==> config.mk <==
export PLATFORM = asap7
export DESIGN_NAME = arbitro_jogadores
export DESIGN_NICKNAME = d
export VERILOG_FILES = /design/src/rtl/arbitro_pkg.sv /design/src/rtl/detector_borda.sv /design/src/rtl/arbitro_jogadores.sv
export SDC_FILE = /design/constraint.sdc
export NUM_CORES = 1
export LEC_CHECK = 0
export ABC_AREA = 1
export BUFFER_PORTS_ARGS = -buffer_cell BUFx2_ASAP7_75t_R
export CAP_MARGIN = 20
export CORE_MARGIN = 1
export CORE_UTILIZATION = 35
export CORNER = TC
export CTS_CLUSTER_DIAMETER = 8
export DETAILED_ROUTE_END_ITERATION = 10
export HOLD_SLACK_MARGIN = 2.0
export SYNTH_ARGS = -nofsm -noshare
export SYNTH_HDL_FRONTEND = slang
export SYNTH_SLANG_ARGS = --single-unit
==> constraint.sdc <==
# times in ps, capacitances in fF
create_clock -name clock -period 390 [get_ports clock]
set_input_delay 39 -clock clock [delete_from_list [all_inputs] [get_ports clock]]
set_output_delay 39 -clock clock [all_outputs]
set_load 5 [all_outputs]
==> src/rtl/arbitro_pkg.sv <==
// arbitro_pkg
// Shared constants for the two-player turn scheduler: FSM state codes, winner
// codes, and helpers for the turn-timer width and the winner decision.
package arbitro_pkg;

    // FSM state codes (also exported on db_estado)
    localparam logic [2:0] ST_OCIOSO  = 3'd0;
    localparam logic [2:0] ST_NOVA    = 3'd1;
    localparam logic [2:0] ST_ESPERA  = 3'd2;
    localparam logic [2:0] ST_ENVIA   = 3'd3;
    localparam logic [2:0] ST_AVALIA  = 3'd4;
    localparam logic [2:0] ST_PROXIMO = 3'd5;
    localparam logic [2:0] ST_FIM     = 3'd6;

    // Winner codes
    localparam logic [1:0] VENC_NENHUM = 2'b00;
    localparam logic [1:0] VENC_J1     = 2'b01;
    localparam logic [1:0] VENC_J2     = 2'b10;
    localparam logic [1:0] VENC_EMPATE = 2'b11;

    // Turn-timer width: $clog2(ciclos) bits hold 0..ciclos-1
    function automatic int unsigned largura_timer(input int unsigned ciclos);
        return (ciclos < 2) ? 1 : $clog2(ciclos);
    endfunction

    function automatic logic [1:0] calcula_vencedor(input logic [3:0] p1,
                                                    input logic [3:0] p2);
        if (p1 > p2) begin
            return VENC_J1;
        end else if (p2 > p1) begin
            return VENC_J2;
        end else begin
            return VENC_EMPATE;
        end
    endfunction

endpackage

==> src/rtl/detector_borda.sv <==
// detector_borda
// Rising-edge detector with a one-cycle history register.
// Ports:
//   clock   - system clock, rising edge
//   reset   - asynchronous, active-low reset
//   entrada - level input (already synchronized)
//   borda   - high while entrada=1 and it was 0 on the previous cycle
module detector_borda (
    input  logic clock,
    input  logic reset,
    input  logic entrada,
    output logic borda
);

    logic hist_q;

    // History updates every cycle, so a level held high only counts once.
    always_ff @(posedge clock or negedge reset) begin
        if (!reset) begin
            hist_q <= 1'b0;
        end else begin
            hist_q <= entrada;
        end
    end

    assign borda = entrada & ~hist_q;

endmodule

==> src/rtl/arbitro_jogadores.sv <==
// arbitro_jogadores
// Two-player turn scheduler: grants the shared datapath to one player per turn,
// forwards that player's move, enforces a per-turn timeout, keeps scores and
// rounds, and declares the winner.
// Ports:
//   clock, reset                 - clock (rising edge), async active-low reset
//   iniciar                      - start/restart a match (sampled in OCIOSO/FIM)
//   j1_fileira/coluna/jogou      - player 1 move and move-valid level
//   j2_fileira/coluna/jogou      - player 2 move and move-valid level
//   fd_pronto, fd_acertou        - datapath evaluation done / result
//   fd_nova                      - request new target square (pulse)
//   fd_fileira, fd_coluna        - forwarded move (registered)
//   fd_jogou                     - forwarded move strobe (pulse)
//   vez                          - 0 = player 1's turn, 1 = player 2's
//   pontos_j1, pontos_j2, rodada - scores and completed rounds
//   estourou                     - turn-timeout pulse
//   fim, vencedor                - match over, winner code
//   db_estado                    - current state code
module arbitro_jogadores
    import arbitro_pkg::*;
#(
    parameter int unsigned RODADAS        = 8,
    parameter int unsigned TIMEOUT_CICLOS = 5000
) (
    input  logic       clock,
    input  logic       reset,
    input  logic       iniciar,
    input  logic [3:0] j1_fileira,
    input  logic [3:0] j1_coluna,
    input  logic       j1_jogou,
    input  logic [3:0] j2_fileira,
    input  logic [3:0] j2_coluna,
    input  logic       j2_jogou,
    input  logic       fd_pronto,
    input  logic       fd_acertou,
    output logic       fd_nova,
    output logic [3:0] fd_fileira,
    output logic [3:0] fd_coluna,
    output logic       fd_jogou,
    output logic       vez,
    output logic [3:0] pontos_j1,
    output logic [3:0] pontos_j2,
    output logic [3:0] rodada,
    output logic       estourou,
    output logic       fim,
    output logic [1:0] vencedor,
    output logic [3:0] db_estado
);

    localparam int unsigned TW          = largura_timer(TIMEOUT_CICLOS);
    localparam logic [TW-1:0] TIMER_MAX = TW'(TIMEOUT_CICLOS - 1);
    localparam logic [3:0] RODADAS_MAX  = 4'(RODADAS);

    logic [2:0]    estado_q, estado_d;
    logic [TW-1:0] timer_q, timer_d;
    logic          vez_q, vez_d;
    logic [3:0]    pontos_j1_q, pontos_j1_d;
    logic [3:0]    pontos_j2_q, pontos_j2_d;
    logic [3:0]    rodada_q, rodada_d;
    logic [3:0]    fd_fileira_q, fd_fileira_d;
    logic [3:0]    fd_coluna_q, fd_coluna_d;
    logic          fd_nova_q, fd_nova_d;
    logic          fd_jogou_q, fd_jogou_d;
    logic          estourou_q, estourou_d;
    logic          fim_q, fim_d;
    logic [1:0]    vencedor_q, vencedor_d;

    logic borda_j1, borda_j2, borda_vez;

    detector_borda u_borda_j1 (
        .clock   (clock),
        .reset   (reset),
        .entrada (j1_jogou),
        .borda   (borda_j1)
    );

    detector_borda u_borda_j2 (
        .clock   (clock),
        .reset   (reset),
        .entrada (j2_jogou),
        .borda   (borda_j2)
    );

    // Only the player holding the turn is listened to.
    assign borda_vez = vez_q ? borda_j2 : borda_j1;

    always_comb begin
        estado_d     = estado_q;
        timer_d      = timer_q;
        vez_d        = vez_q;
        pontos_j1_d  = pontos_j1_q;
        pontos_j2_d  = pontos_j2_q;
        rodada_d     = rodada_q;
        fd_fileira_d = fd_fileira_q;
        fd_coluna_d  = fd_coluna_q;
        estourou_d   = 1'b0;

        case (estado_q)
            ST_OCIOSO, ST_FIM: begin
                if (iniciar) begin
                    pontos_j1_d = 4'd0;
                    pontos_j2_d = 4'd0;
                    rodada_d    = 4'd0;
                    vez_d       = 1'b0;
                    estado_d    = ST_NOVA;
                end
            end
            ST_NOVA: begin
                timer_d  = '0;
                estado_d = ST_ESPERA;
            end
            ST_ESPERA: begin
                // A move on the last timer cycle beats the timeout.
                if (borda_vez) begin
                    fd_fileira_d = vez_q ? j2_fileira : j1_fileira;
                    fd_coluna_d  = vez_q ? j2_coluna : j1_coluna;
                    estado_d     = ST_ENVIA;
                end else if (timer_q == TIMER_MAX) begin
                    estourou_d = 1'b1;
                    estado_d   = ST_PROXIMO;
                end else begin
                    timer_d = timer_q + 1'b1;
                end
            end
            ST_ENVIA: begin
                estado_d = ST_AVALIA;
            end
            ST_AVALIA: begin
                if (fd_pronto) begin
                    if (fd_acertou) begin
                        if (!vez_q && pontos_j1_q != 4'd15) begin
                            pontos_j1_d = pontos_j1_q + 4'd1;
                        end
                        if (vez_q && pontos_j2_q != 4'd15) begin
                            pontos_j2_d = pontos_j2_q + 4'd1;
                        end
                    end
                    estado_d = ST_PROXIMO;
                end
            end
            ST_PROXIMO: begin
                vez_d = ~vez_q;
                // A round completes once player 2 has had a turn.
                if (vez_q) begin
                    rodada_d = rodada_q + 4'd1;
                end
                estado_d = (rodada_d == RODADAS_MAX) ? ST_FIM : ST_NOVA;
            end
            default: begin
                estado_d = ST_OCIOSO;
            end
        endcase

        // Outputs derived from the next state so they are registered and aligned
        // with the state they belong to.
        fd_nova_d  = (estado_d == ST_NOVA);
        fd_jogou_d = (estado_d == ST_ENVIA);
        fim_d      = (estado_d == ST_FIM);
        vencedor_d = fim_d ? calcula_vencedor(pontos_j1_d, pontos_j2_d) : VENC_NENHUM;
    end

    always_ff @(posedge clock or negedge reset) begin
        if (!reset) begin
            estado_q     <= ST_OCIOSO;
            timer_q      <= '0;
            vez_q        <= 1'b0;
            pontos_j1_q  <= 4'd0;
            pontos_j2_q  <= 4'd0;
            rodada_q     <= 4'd0;
            fd_fileira_q <= 4'd0;
            fd_coluna_q  <= 4'd0;
            fd_nova_q    <= 1'b0;
            fd_jogou_q   <= 1'b0;
            estourou_q   <= 1'b0;
            fim_q        <= 1'b0;
            vencedor_q   <= VENC_NENHUM;
        end else begin
            estado_q     <= estado_d;
            timer_q      <= timer_d;
            vez_q        <= vez_d;
            pontos_j1_q  <= pontos_j1_d;
            pontos_j2_q  <= pontos_j2_d;
            rodada_q     <= rodada_d;
            fd_fileira_q <= fd_fileira_d;
            fd_coluna_q  <= fd_coluna_d;
            fd_nova_q    <= fd_nova_d;
            fd_jogou_q   <= fd_jogou_d;
            estourou_q   <= estourou_d;
            fim_q        <= fim_d;
            vencedor_q   <= vencedor_d;
        end
    end

    assign fd_nova    = fd_nova_q;
    assign fd_fileira = fd_fileira_q;
    assign fd_coluna  = fd_coluna_q;
    assign fd_jogou   = fd_jogou_q;
    assign vez        = vez_q;
    assign pontos_j1  = pontos_j1_q;
    assign pontos_j2  = pontos_j2_q;
    assign rodada     = rodada_q;
    assign estourou   = estourou_q;
    assign fim        = fim_q;
    assign vencedor   = vencedor_q;
    assign db_estado  = {1'b0, estado_q};

endmodule

==> results of run 1 <==
[cell usage after synthesis (2+ instances only)]
| cell | count | share of area |
|---|---|---|
| AND2x2 | 16 | 0.032 |
| AND3x1 | 11 | 0.022 |
| AND4x1 | 2 | 0.0047 |
| AO21x1 | 24 | 0.048 |
| AO22x1 | 3 | 0.0090 |
| AO32x1 | 3 | 0.0080 |
| AOI211x1 | 3 | 0.012 |
| AOI21x1 | 20 | 0.053 |
| BUFx2 | 7 | 0.012 |
| BUFx6f | 3 | 0.010 |
| DFFASRHQNx1 | 45 | 0.39 |
| INVx1 | 57 | 0.057 |
| INVx2 | 6 | 0.0080 |
| NAND2x1 | 32 | 0.064 |
| NAND2x2 | 3 | 0.010 |
| NAND3x1 | 10 | 0.037 |
| NOR2x1 | 38 | 0.076 |
| NOR2x2 | 4 | 0.013 |
| NOR3x1 | 7 | 0.026 |
| OA21x2 | 8 | 0.019 |
| OAI21x1 | 14 | 0.037 |
| OR3x1 | 4 | 0.0080 |
| XOR2x2 | 5 | 0.018 |
[final cells by class]
cell class | instances | share of cell area
clock inverter | 2 | 0.003358
tie | 46 | 0.03861
inverter | 64 | 0.05736
tap | 82 | 0.04589
timing repair buffer | 59 | 0.08450
multi-input combinational | 213 | 0.4317
sequential | 45 | 0.3274
clock buffer | 6 | 0.01119
[through the flow]
| step | std cells | util | setup WS, ps |
|---|---|---|---|
| floorplan | 379 | - | 83.08 |
| global placement | 505 | 0.4146 | 52.41 |
| detailed placement | 505 | 0.4146 | 46.04 |
| CTS | 517 | 0.4232 | 46.84 |
| global route | 517 | 0.4232 | 34.43 |
| finish | 517 | 0.4232 | 46.38 |
[worst reg2reg max path: cells and delay by family (launching register included)]
| family | cells | stage delay (ps) |
|---|---|---|
| AO/OA/AOI/OAI | 3 | 46 |
| AND/OR/NAND/NOR | 5 | 156 |
| flip-flops | 1 | 90 |
| XOR/XNOR | 1 | 35 |
[cell families after synthesis]
family	synth area share
xor+xnor	0.02202
buf+inv	0.09276
other cells	0.002002
flops	0.3904
simple gates	0.3003
compound gates	0.1925
[final timing paths]
| path | startpoint | endpoint |
|---|---|---|
| setup / recovery | estado_q[0] | vencedor[1] |
| hold / removal | j2_coluna[0] | fd_coluna[0] |
| setup reg to reg | estado_q[0] | vencedor[1] |
| hold reg to reg | timer_q[9] | timer_q[9] |
| max in group asynchronous | reset | fd_coluna[3] |
| min in group asynchronous | reset | fim |
[registers in the layout (all words and copies together) (netlist names)]
name / count
estado_q: 3
estourou: 1
fd_coluna: 4
fd_fileira: 4
fd_jogou: 1
fd_nova: 1
fim: 1
pontos_j1: 4
pontos_j2: 4
rodada: 4
timer_q: 13
u_borda_j1.hist_q: 1
u_borda_j2.hist_q: 1
vencedor: 2
vez: 1
[power by group through the flow]
stage / sequential (uW) / combinational, uW / clock [uW]
2_1_floorplan: 162 / 261 / 0
3_3_place_gp: 174 / 290 / 0
3_5_place_dp: 175 / 291 / 0
4_1_cts: 171 / 293 / 78.6
5_1_grt: 173 / 306 / 81.8
6_report: 171 / 291 / 75.2
[per-layer routing]
layer | vias up | track usage | share of wire
M1 | 1208 | - | -
M2 | 1633 | 0.1396 | 0.42
M3 | 126 | 0.1121 | 0.47
M4 | 34 | 0.01817 | 0.069
M5 | 0 | 0.02190 | 0.040
M6 | 0 | 0 | 0
M7 | - | 0 | 0
==> reports/metrics.cfg, run 1 <==
[setup_path]
path_delay_family = simple AND/OR/NAND/NOR gates
slowest_delay_ps = 90
path_buf_inv = 0
crit_type = register to register
worst-r2r-setup-slack_ps = 46
arrival_ps = 385
reg2reg_depth = 9
critPathMaxFanout = 10
critPathSlowestCell = DFFASRHQNx1
end_kind = register
cp-start-kind = register
cp_cell_sequence = NAND2x2 > NOR2x2 > NAND2x1 > OAI21x1 > NAND2x1 > XOR2x2 > OAI21x1 > OAI21x1 > AND2x4
worst-path-stages = 9
cp.required_ps = 432
cpMostUsedCell = OAI21x1

[die]
die_h_um = 13.17
core-area_um2 = 123.1
io_pins = 54
dieArea_um2 = 173.5
initial_core_util = 0.3548
fp.dieW_um = 13.17
placementRows = 41

[global_route]
grt_pass1_wl_um = 1340
grt_usage = 0.05931
grt_pass1_vias = 2843
grt_max_degree = 46
grt_overflow = 0

[yosys]
synth_cell_types = 33
synth_area_um2 = 43.70
ys.flop_type = DFFASRHQNx1
avgSynthCellArea_um2 = 0.1304
ys_seq_area_frac = 0.3904
synth_cells = 335
ys_warn_count = 1
async_flop_share = 1.000
synth_seq_cells = 45

[placement]
dpl.hpwl_um = 642.7
port-buffer-count = 52
gp_congestion = 0.5537
post_dp_cell_area_um2 = 51.06

[drt]
viasPerCell = 5.805
route.m3.wl_um = 383
routed_wl_um = 816
vias = 3001
drt_iter0_markers = 75
m4RoutedLength_um = 56
first_pass_iters = 2
drtAntennaViolNets = 0
wl_m2_um = 342
wl_per_cell_um = 1.578
drc_errors = 0

[sta]
finalCriticalPeriod_ps = 343.6
fmax_mhz = 2910
skew_ps = 4.645
post-route-period-util = 0.8811
setup_tns_ps = 0
finalSetupViolCount = 0
drv_slew = 0
rsz0062_at_grt = false
hold_viol_final = 0
relSlewSlack = 0.3639
worst_pin_slew_ps = 203.6
holdWs_ps = 13.07

[final_layout]
area_growth_pct = 19.25
n_antenna_cell = 0
final_area_um2 = 52.11
multiInputGateArea_um2 = 22.50
fill_cells = 669
drive_gt1_frac = 0.2621
layout_common_cells = 57 x INVx1, 57 x BUFx2, 45 x DFFASRHQNx1, 45 x TIEHIx1, 38 x NOR2x1
ff_latch_area_um2 = 17.06
fin_nets = 457

[hold_path]
min_path_type = input pin to register
hold_depth = 3

[power]
internal-power_uw = 273.3
cellPowerDensity_mw_per_mm2 = 10300
comb_power_share = 0.541
p_sw_frac = 0.4907
p_sw_uw = 263.4
power_leakage_uw = 0.03722
power_uw = 536.7
pwr-share-seq = 0.319
clockPowerShare = 0.140
ir_worst_vdd_mv = 3.685

[clocking]
clk_pin_slew_ps = 28
cts_buffers = 5
post-cts-setup-buffers = 0
htreeDepth = 2
clock_sinks = 45
clk_latency_ps = 59
cts_hold_buf = 4
cts_resized = 0
ctsLongestPathBuffers = 2
root_buffer = BUFx4
cts_tree = built

[flow_run]
cap_viol_max_count = 0

[outcome]
outcome = finished clean

Note: power is estimated with default switching activity, not from simulation.
==> run 2: changes to the inputs <==
Clock period 390 ps to 430 ps, I/O delays scaled along.
==> reports/metrics.cfg, run 2 (same netlist as run 1, synthesis figures left out) <==
[outcome]
outcome = finished clean

[final_layout]
drive_gt1_frac = 0.2604
layout_commonest_cell = INVx1
multiInputGateArea_um2 = 22.50
largest_reg_flops = 13
layout_common_cells = 57 x INVx1, 56 x BUFx2, 45 x DFFASRHQNx1, 45 x TIEHIx1, 38 x NOR2x1
area_growth_pct = 19.52
fill_cells = 685
ff_latch_area_um2 = 17.06
fin_nets = 456
n_antenna_cell = 0
largest-register = timer_q

[drt]
viasPerCell = 5.808
drtAntennaViolNets = 0
drc_errors = 0
vias = 2997
wl_per_cell_um = 1.537
drt_iter0_markers = 47
routed_wl_um = 793
first_pass_iters = 5

[global_route]
grt_max_degree = 46
grt_pass1_wl_um = 1275
grt_overflow = 0
grt_pass1_vias = 2725
grt_usage = 0.05673

[clocking]
cts_buffers = 5
ctsLongestPathBuffers = 2
clk_latency_ps = 60
cts_tree = built
htreeDepth = 2
root_buffer = BUFx4
clk_pin_slew_ps = 29
clock_sinks = 45

[setup_path]
arrival_ps = 387
r2r_start = estado_q[1]
startpoint = estado_q[1]
worst-r2r-setup-slack_ps = 86
cp-start-kind = register
rr_endpoint = timer_q[1]
critPathMaxFanout = 10
reg2reg_depth = 9
crit_type = register to register
end_kind = register
cp.required_ps = 473

[die]
placementRows = 41
fp.dieW_um = 13.17
initial_core_util = 0.3548
io_pins = 54
die_h_um = 13.17
core-area_um2 = 123.1
dieArea_um2 = 173.5

[sta]
hold_viol_final = 0
rsz0062_at_grt = false
fmax_mhz = 2906
skew_ps = 4.433
drv_slew = 0
worst_pin_slew_ps = 216.1
finalSetupViolCount = 0
setup_tns_ps = 0
post-route-period-util = 0.8003
relSlewSlack = 0.3246
finalCriticalPeriod_ps = 344.1

[power]
internal-power_uw = 246.1
p_sw_uw = 242.0
ir_worst_vdd_mv = 3.157
comb_power_share = 0.535
p_sw_frac = 0.4958
power_uw = 488.1
power_leakage_uw = 0.03698
cellPowerDensity_mw_per_mm2 = 9346
clockPowerShare = 0.148
pwr-share-seq = 0.317

[hold_path]
min_path_type = input pin to async pin

[placement]
port-buffer-count = 52
gp_congestion = 0.5485
dpl.hpwl_um = 628.5

[flow_run]
cap_viol_max_count = 0

## run 2: cell types whose count changed in the layout (fill, tap and decap cells not counted)
cell          before  now
INVx3              1    0
CKINVDCx5p33       0    1
BUFx2             57   56
BUFx6f             1    0
INVx4              0    1
## run 2: per-layer routing
| layer | vias to the layer above | routed length (um) | GRT usage |
|---|---|---|---|
| M4 | 34 | 53 | 0.01908 |
| M2 | 1631 | 335 | 0.1314 |
| M5 | 0 | 32 | 0.02308 |
| M7 | - | 0 | 0 |
| M3 | 126 | 372 | 0.1062 |
| M6 | 0 | 0 | 0 |
| M1 | 1206 | - | - |
## run 2: metrics by stage
stage / hold slack, ps / std cells / setup slack, ps / area (um2) / util
finish: 13.44 / 516 / 85.89 / 52.23 / 0.4241
global route: 12.40 / 516 / 72.66 / 52.23 / 0.4241
CTS: 13.87 / 516 / 86.62 / 52.23 / 0.4241
detailed placement: 50.84 / 504 / 85.45 / 50.91 / 0.4135
global placement: 49.94 / 504 / 91.33 / 50.91 / 0.4135
floorplan: 21.84 / 379 / 123.1 / 45.62 / -
## run 2: power groups by stage
stage / Clock [uW] / Sequential (uW) / Combinational, uW
after floorplan: 0 / 147 / 236
after global placement: 0 / 157 / 262
after detailed placement: 0 / 158 / 263
after CTS: 74.1 / 155 / 264
after global routing: 77.4 / 157 / 276
final: 72.2 / 155 / 261
## run 2: final cells by class
cell class	count	share of cell area
Clock buffer	5	0.009771
Clock inverter	3	0.009771
Inverter	64	0.05723
Multi-Input combinational cell	213	0.4308
Sequential cell	45	0.3266
Tap cell	82	0.04578
Tie cell	46	0.03853
Timing Repair Buffer	58	0.08152
## run 2: what timing repair did
action                                  in CTS  in global routing
endpoints found under the setup margin       0                  0
endpoints found under the hold margin        2                  0
hold buffers                                 4                  0
gates resized for setup                      0                  0
setup buffers                                0                  0
## run 2: worst max path at each step
stage | endpoint | slack (ps)
2_1_floorplan | timer_q[1] | 123
3_3_place_gp | vencedor[0] | 91
3_5_place_dp | vencedor[0] | 85
4_1_cts | vencedor[1] | 87
5_1_grt | timer_q[1] | 73
6_report | timer_q[1] | 86
## run 2: critical path: stages, from the launching register on
cell and delay, ps:
DFFASRHQNx1 95, INVx2 27, AND3x1 35, INVx1 23
NOR2x1 22, AOI21x1 35, INVx2 32, NAND2x1 18
NAND2x1 13, AND3x1 26
==> run 3: changes to the inputs <==
Clock period 430 ps to 320 ps, I/O delays scaled along.
==> reports/metrics.cfg, run 3 (same netlist as run 1, synthesis figures left out) <==
[placement]
port-buffer-count = 52
post-place-ws_ps = 7.228
gp_congestion = 0.5369
dpl.hpwl_um = 667.7

[clocking]
clock_sinks = 45
clk_pin_slew_ps = 31
root_buffer = BUFx4
htreeDepth = 2
cts_tree = built
cts_buffers = 5
ctsLongestPathBuffers = 2
clk_latency_ps = 60

[die]
die_h_um = 13.17
dieArea_um2 = 173.5
initial_core_util = 0.3548
io_pins = 54
fp.dieW_um = 13.17
core-area_um2 = 123.1
placementRows = 41

[final_layout]
final_util = 0.4526
area_growth_pct = 27.56
fin_nets = 493
fill_cells = 670
largest_reg_flops = 13
layout_common_cells = 63 x BUFx2, 57 x INVx1, 45 x DFFASRHQNx1, 45 x TIEHIx1, 38 x NOR2x1
drive_gt1_frac = 0.3206
n_antenna_cell = 0
layout_commonest_cell = BUFx2
largest-register = timer_q

[power]
power_uw = 724.5
internal-power_uw = 379.8
p_sw_uw = 344.6
pwr-share-seq = 0.270
power_leakage_uw = 0.04284
ir_worst_vdd_mv = 5.137
comb_power_share = 0.586
cellPowerDensity_mw_per_mm2 = 13000
p_sw_frac = 0.4757
clockPowerShare = 0.143

[global_route]
grt_pass1_wl_um = 1395
grt_max_degree = 46
grt_overflow = 0
grt_usage = 0.06172
grt_pass1_vias = 3017

[setup_path]
cp.required_ps = 361
end_kind = register
reg2reg_depth = 12
crit_type = register to register
critPathMaxFanout = 4
cp-start-kind = register
arrival_ps = 351
rr_endpoint = vencedor[0]
r2r_start = estado_q[0]
worst-r2r-setup-slack_ps = 10

[hold_path]
min_path_type = input pin to register
whs_endpoint = fd_fileira[3]
hp-start = j2_fileira[3]
hold_depth = 3

[drt]
drtAntennaViolNets = 0
first_pass_iters = 3
drc_errors = 0
vias = 3196
viasPerCell = 5.779
route.m3.wl_um = 416
wl_m2_um = 350
routed_wl_um = 856
m4RoutedLength_um = 53
wl_per_cell_um = 1.548
routed.top_layer = M5
drt_iter0_markers = 37

[sta]
worst_pin_slew_ps = 205.3
relSlewSlack = 0.3583
layout_setup_ws_ps = 9.611
post-route-period-util = 0.9700
rsz0062_at_grt = true
fmax_mhz = 3222
holdWs_ps = 4.509
finalSetupViolCount = 0
setup_tns_ps = 0
skew_ps = 4.265
drv_slew = 0
finalCriticalPeriod_ps = 310.4
hold_viol_final = 0

[flow_run]
cap_viol_max_count = 0

[outcome]
outcome = finished clean

==> run 3: changes by cell type in the layout (fill, tap and decap cells not counted), moves of 2 or more <==
cell,change
INVx2,-2
INVx6,+2
BUFx3,+27
BUFx2,+7
BUFx6f,+2
INVx3,+2
==> run 3: worst max-delay path by stage <==
stage | end | depth (start not counted) | slack [ps] | from
final | vencedor[0] | 12 | 10 | estado_q[0]
after global routing | vencedor[0] | 12 | -2 | estado_q[0]
after CTS | vencedor[1] | 11 | 5 | estado_q[0]
after detailed placement | vencedor[0] | 11 | 7 | estado_q[0]
after global placement | vencedor[0] | 11 | 10 | estado_q[0]
after floorplan | timer_q[1] | 10 | 13 | estado_q[1]
==> run 3: final cells by class <==
| type | instances | area, um2 | area share |
|---|---|---|---|
| inverter | 64 | 3.018 | 0.05415 |
| clock buffer | 5 | 0.5103 | 0.009155 |
| timing repair buffer | 95 | 7.538 | 0.1352 |
| tap | 82 | 2.391 | 0.04290 |
| clock inverter | 3 | 0.5832 | 0.01046 |
| tie | 46 | 2.012 | 0.03610 |
| multi-input combinational | 213 | 22.63 | 0.4060 |
| sequential | 45 | 17.06 | 0.3060 |
==> run 3: stage by stage <==
step	std cells	cell area, um2
2_1_floorplan	379	45.62
3_3_place_gp	523	52.69
3_5_place_dp	523	52.69
4_1_cts	536	54.15
5_1_grt	553	55.74
6_report	553	55.74
==> run 3: power by group through the flow <==
stage	Combinational, uW	Clock [uW]	Sequential [uW]
CTS	402	107	196
finish	425	104	196
global placement	397	0	200
detailed placement	399	0	200
global route	448	112	198
floorplan	318	0	198
==> run 3: critical path, cell delays in order, from the launching register on <==
cell and delay, ps:
DFFASRHQNx1 74, BUFx3 31, INVx3 9, NOR3x1 12, OAI21x1 30, BUFx3 29
NAND3x2 11, NAND2x2 14, BUFx6f 20, NOR2x1 13, AOI21x1 15, OAI21x1 17
AOI21x1 14
==> run 3: layer usage <==
metal,vias up,GRT usage
M4,37,0.01976
M5,0,0.02402
M3,135,0.1212
M7,-,0
M1,1279,-
M6,0,0
M2,1745,0.1381
==> run 3: repair_timing <==
action / CTS / global route
hold buffers: 5 / 6
setup buffers: 0 / 11
endpoints found under the setup margin: 0 / 3
gates resized for setup: 0 / 4
hold endpoints to repair: 3 / 6
